`src/rtl/matrix_column_scanner.sv`:
```
// matrix_column_scanner: scans five 7-bit column images onto a 5x7 LED
// matrix one column at a time, with a per-frame image snapshot.
//
// Ports:
//   clock, reset       rising-edge clock, synchronous active-high reset
//   enable             1 = scan, 0 = matrix dark
//   column_4..column_0 image columns, pixel bit 0 = lit
//   row_lines          active-low row drive
//   column_select      one-hot active-high column select
//   frame_start        one-cycle pulse while the snapshot is taken
module matrix_column_scanner #(
   parameter int CLOCKS_PER_COLUMN = 50000,
   parameter int BLANK_CYCLES      = 16,
   parameter int COUNTER_WIDTH     = 16
) (
   input  logic       clock,
   input  logic       reset,
   input  logic       enable,
   input  logic [6:0] column_4,
   input  logic [6:0] column_3,
   input  logic [6:0] column_2,
   input  logic [6:0] column_1,
   input  logic [6:0] column_0,
   output logic [6:0] row_lines,
   output logic [4:0] column_select,
   output logic       frame_start
);

   typedef enum logic [1:0] {
      IDLE,
      LOAD,
      BLANK,
      DRIVE
   } state_t;

   localparam int CW = COUNTER_WIDTH;

   // Terminal counts of each phase; BLANK_LAST is unused when there is
   // no blanking because BLANK is then unreachable.
   localparam logic [CW-1:0] BLANK_LAST =
      CW'((BLANK_CYCLES > 0) ? BLANK_CYCLES - 1 : 0);
   localparam logic [CW-1:0] DRIVE_LAST =
      CW'(CLOCKS_PER_COLUMN - BLANK_CYCLES - 1);

   // First phase of every column slot.
   localparam state_t SLOT_START =
      (BLANK_CYCLES > 0) ? BLANK : DRIVE;

   state_t          state, state_n;
   logic [2:0]      index, index_n;
   logic [CW-1:0]   count, count_n;
   logic [4:0][6:0] snap, snap_n;

   always_ff @(posedge clock) begin
      if (reset) begin
         state <= IDLE;
         index <= 3'd4;
         count <= '0;
         snap  <= {5{7'h7F}};
      end else begin
         state <= state_n;
         index <= index_n;
         count <= count_n;
         snap  <= snap_n;
      end
   end

   always_comb begin
      state_n = state;
      index_n = index;
      count_n = count;
      snap_n  = snap;
      if (!enable) begin
         // Dropping enable parks the scanner; the image is kept.
         state_n = IDLE;
         index_n = 3'd4;
         count_n = '0;
      end else begin
         unique case (state)
            IDLE: begin
               state_n = LOAD;
            end
            LOAD: begin
               snap_n  = {column_4, column_3, column_2,
                          column_1, column_0};
               index_n = 3'd4;
               count_n = '0;
               state_n = SLOT_START;
            end
            BLANK: begin
               if (count == BLANK_LAST) begin
                  count_n = '0;
                  state_n = DRIVE;
               end else begin
                  count_n = count + CW'(1);
               end
            end
            DRIVE: begin
               if (count == DRIVE_LAST) begin
                  count_n = '0;
                  if (index == 3'd0) begin
                     state_n = LOAD;
                  end else begin
                     index_n = index - 3'd1;
                     state_n = SLOT_START;
                  end
               end else begin
                  count_n = count + CW'(1);
               end
            end
            default: begin
               state_n = IDLE;
            end
         endcase
      end
   end

   // Moore outputs: only registered state feeds the pins.
   always_comb begin
      row_lines     = 7'h7F;
      column_select = 5'b00000;
      frame_start   = (state == LOAD);
      if (state == DRIVE) begin
         column_select = 5'(1) << index;
         row_lines     = snap[index];
      end
   end

endmodule

```
`config.mk`:
```
export PLATFORM = ihp-sg13g2
export DESIGN_NAME = matrix_column_scanner
export DESIGN_NICKNAME = d
export VERILOG_FILES = /design/src/rtl/matrix_column_scanner.sv
export SDC_FILE = /design/constraint.sdc
export NUM_CORES = 1
export LEC_CHECK = 0
export BUFFER_PORTS_ARGS = -buffer_cell sg13g2_buf_2
export CORE_MARGIN = 20
export CORE_UTILIZATION = 55
export CTS_CLUSTER_DIAMETER = 40
export DETAILED_ROUTE_END_ITERATION = 7
export PLACE_DENSITY = 0.8
export SLEW_MARGIN = 30
export SYNTH_ARGS = -nofsm -noshare
export SYNTH_HDL_FRONTEND = slang
export SYNTH_SLANG_ARGS = --single-unit
```
`constraint.sdc`:
```
create_clock -name clock -period 2.4 [get_ports clock]
set_input_delay 0.36 -clock clock [delete_from_list [all_inputs] [get_ports clock]]
set_output_delay 0.36 -clock clock [all_outputs]
set_load 0.02 [all_outputs]
```
==> results.cfg <==
[finish]
fillCellCount = 461
utilization_pct = 68.8
final_cell_count_no_fill = 408
drive_gt1_share_pct = 16.4
final_cell_mix = dfrbpq_1, tiehi, buf_2
design_area_um2 = 6420
synthToLayoutAreaGrowth_pct = 18.1
antenna_cells = 0
final_nets = 448

[sta]
min_period_ns = 1.71
fin_crit_sh_pct = 71.2
hold_slack_ns = 0.350
worstMarginPinSlew_ns = 0.337
fin_setup_tns_ns = 0
fanout_violations = 0
max_freq_mhz = 585
setup_viol = 0
hold_viol_final = 0
worst_slack_ns = 0.690
slew_headroom_pct = 86.6
slew_violations = 0
rsz0062_at_grt = no
skew_ns = 0.00296

[setup_path]
start_kind = flip-flop
reg2reg_slack_ns = 1.04
cp.required_ns = 2.04
worst-setup-path-type = reg -> out
worstPathMaxFanout = 7
cp-endpoint = row_lines[4]
worstPathArrival_ns = 1.35
timing.rr.end = snap[7]$_SDFFE_PP1P_
r2r_start = state[1]$_SDFFE_PP0P_
worst_setup_path_end_kind = primary output
crit_start = index[0]$_SDFFE_PP0P_
r2r_cells = 8

[min_path]
whs_path_depth = 2
hold_path.class = reg -> reg

[power_and_ir_drop]
p_int_mw = 1.40
total_power_mw = 1.65
leakagePower_nw = 214
p_sw_share_pct = 15.0
peakVddDrop_uv = 2920
pwr-share-comb_pct = 6.6
cellPowerDensity_nw_per_um2 = 256
p_clk_share_pct = 19.7
pwr-share-seq_pct = 73.7
p_sw_uw = 247

[placement]
port_buffers = 50
placed_area_um2 = 6290
placed_cells = 399
detailed_place_hpwl_um = 7860
gp_congestion = 0.508
dp_slack_ns = 0.930

[floorplan]
placementRows = 25
dieArea_um2 = 19500
die_y_um = 139
num_tap_cells = 0
core_um2 = 9340
die_w_um = 139
io_pins = 51
start_util_pct = 58.2

[synth]
syn_area_um2 = 5440
syn_inst = 289
syn_avg_cell_area_um2 = 18.8
synth_seq_cells = 56
ys_warn_count = 1
seq_area_frac_synth_pct = 50.4
synth.distinct_cells = 33
synthFlopType = dfrbpq_1

[global_routing]
grt_max_degree = 9
grt_pass1_vias = 2412
grt_antenna_before_repair = 0
grtUsageTotal_pct = 6.97
grt_pass1_wl_um = 15100
overflow = 0

[clock_tree]
clockRootBuffer = buf_4
clock-sinks = 56
postCtsSetupBuffers = 0
holdBufCountCts = 0
postCtsResizedCells = 0
insertion_delay_ns = 0.24
cts_tree = done
htreeDepth = 3
numCtsBuffers = 9
clk_pin_slew_ns = 0.05
clockBufferDepth = 2

[detailed_routing]
vias_per_cell = 5.64
first_iter_violations = 182
avgRoutedWirePerCell_um = 23.7
drt-pass1-iter-count = 4
finalWirelength_um = 9660
vias = 2300
ant_nets = 0
drc = 0

[status]
status = complete, no violations

[job]
drv_cap = 0
## final cells by class
| class | count | area (um^2) | area share (%) |
|---|---|---|---|
| inverter | 14 | 83.5 | 1.30 |
| sequential | 56 | 2740 | 42.7 |
| tie | 56 | 406 | 6.33 |
| multi-input combinational | 202 | 2450 | 38.2 |
| clock buffer | 9 | 131 | 2.03 |
| timing repair buffer | 71 | 608 | 9.46 |
## power groups by stage
stage / sequential (mW) / combinational [mW] / clock, mW
after floorplan: 1.22 / 0.0736 / 0
after global placement: 1.23 / 0.104 / 0
after detailed placement: 1.23 / 0.106 / 0
after CTS: 1.21 / 0.107 / 0.338
after global routing: 1.21 / 0.119 / 0.364
final: 1.21 / 0.108 / 0.324
## registers in the layout, indices dropped and copies added (netlist names)
signal  count
index       3
snap       35
state       2
count      16
## worst min-delay path by stage
stage                                      start                endpoint  slack [ns]
after floorplan           count[11]$_SDFFE_PP0P_  count[11]$_SDFFE_PP0P_        0.30
after global placement    count[13]$_SDFFE_PP0P_  count[13]$_SDFFE_PP0P_        0.33
after detailed placement  count[13]$_SDFFE_PP0P_  count[13]$_SDFFE_PP0P_        0.33
after CTS                 count[13]$_SDFFE_PP0P_  count[13]$_SDFFE_PP0P_        0.35
after global routing                 column_4[2]   snap[30]$_SDFFE_PP1P_        0.35
final                     count[13]$_SDFFE_PP0P_  count[13]$_SDFFE_PP0P_        0.35
## synthesized netlist by cell type, types with 6 or more instances
library cell	instances	area, um^2
a21oi_1	18	163
buf_1	10	72.6
dfrbpq_1	56	2740
inv_1	12	65.3
mux2_1	35	635
mux4_1	7	267
nand2_1	13	94.3
nand3_1	10	90.7
nand4_1	9	98.0
nor2_1	16	116
o21ai_1	18	163
or2_1	35	318
xor2_1	6	87.1
## kinds of logic (layout without fill, tap and decap cells)
family | Yosys count | count (layout) | share of synthesized area, %
buf+inv | 30 | 94 | 4.37
mux | 42 | 42 | 16.6
compound gates | 41 | 41 | 7.30
other cells | 1 | 56 | 0.133
flops | 56 | 56 | 50.4
xor+xnor | 9 | 9 | 2.40
simple gates | 110 | 110 | 18.8
## worst max-delay path, cell delays in order, from the launching register on
cell,delay (ns)
dfrbpq_1,0.25
buf_1,0.32
mux4_1,0.33
inv_1,0.04
o21ai_1,0.06
buf_2,0.11
## per-layer routing
layer	up-vias	global-route usage, %	wire length [um]
Metal1	1240	-	-
Metal4	0	0	194
Metal2	1025	17.7	5210
Metal3	35	11.0	4260
Metal5	-	0	0
Note: power is estimated with default switching activity, not from simulation.
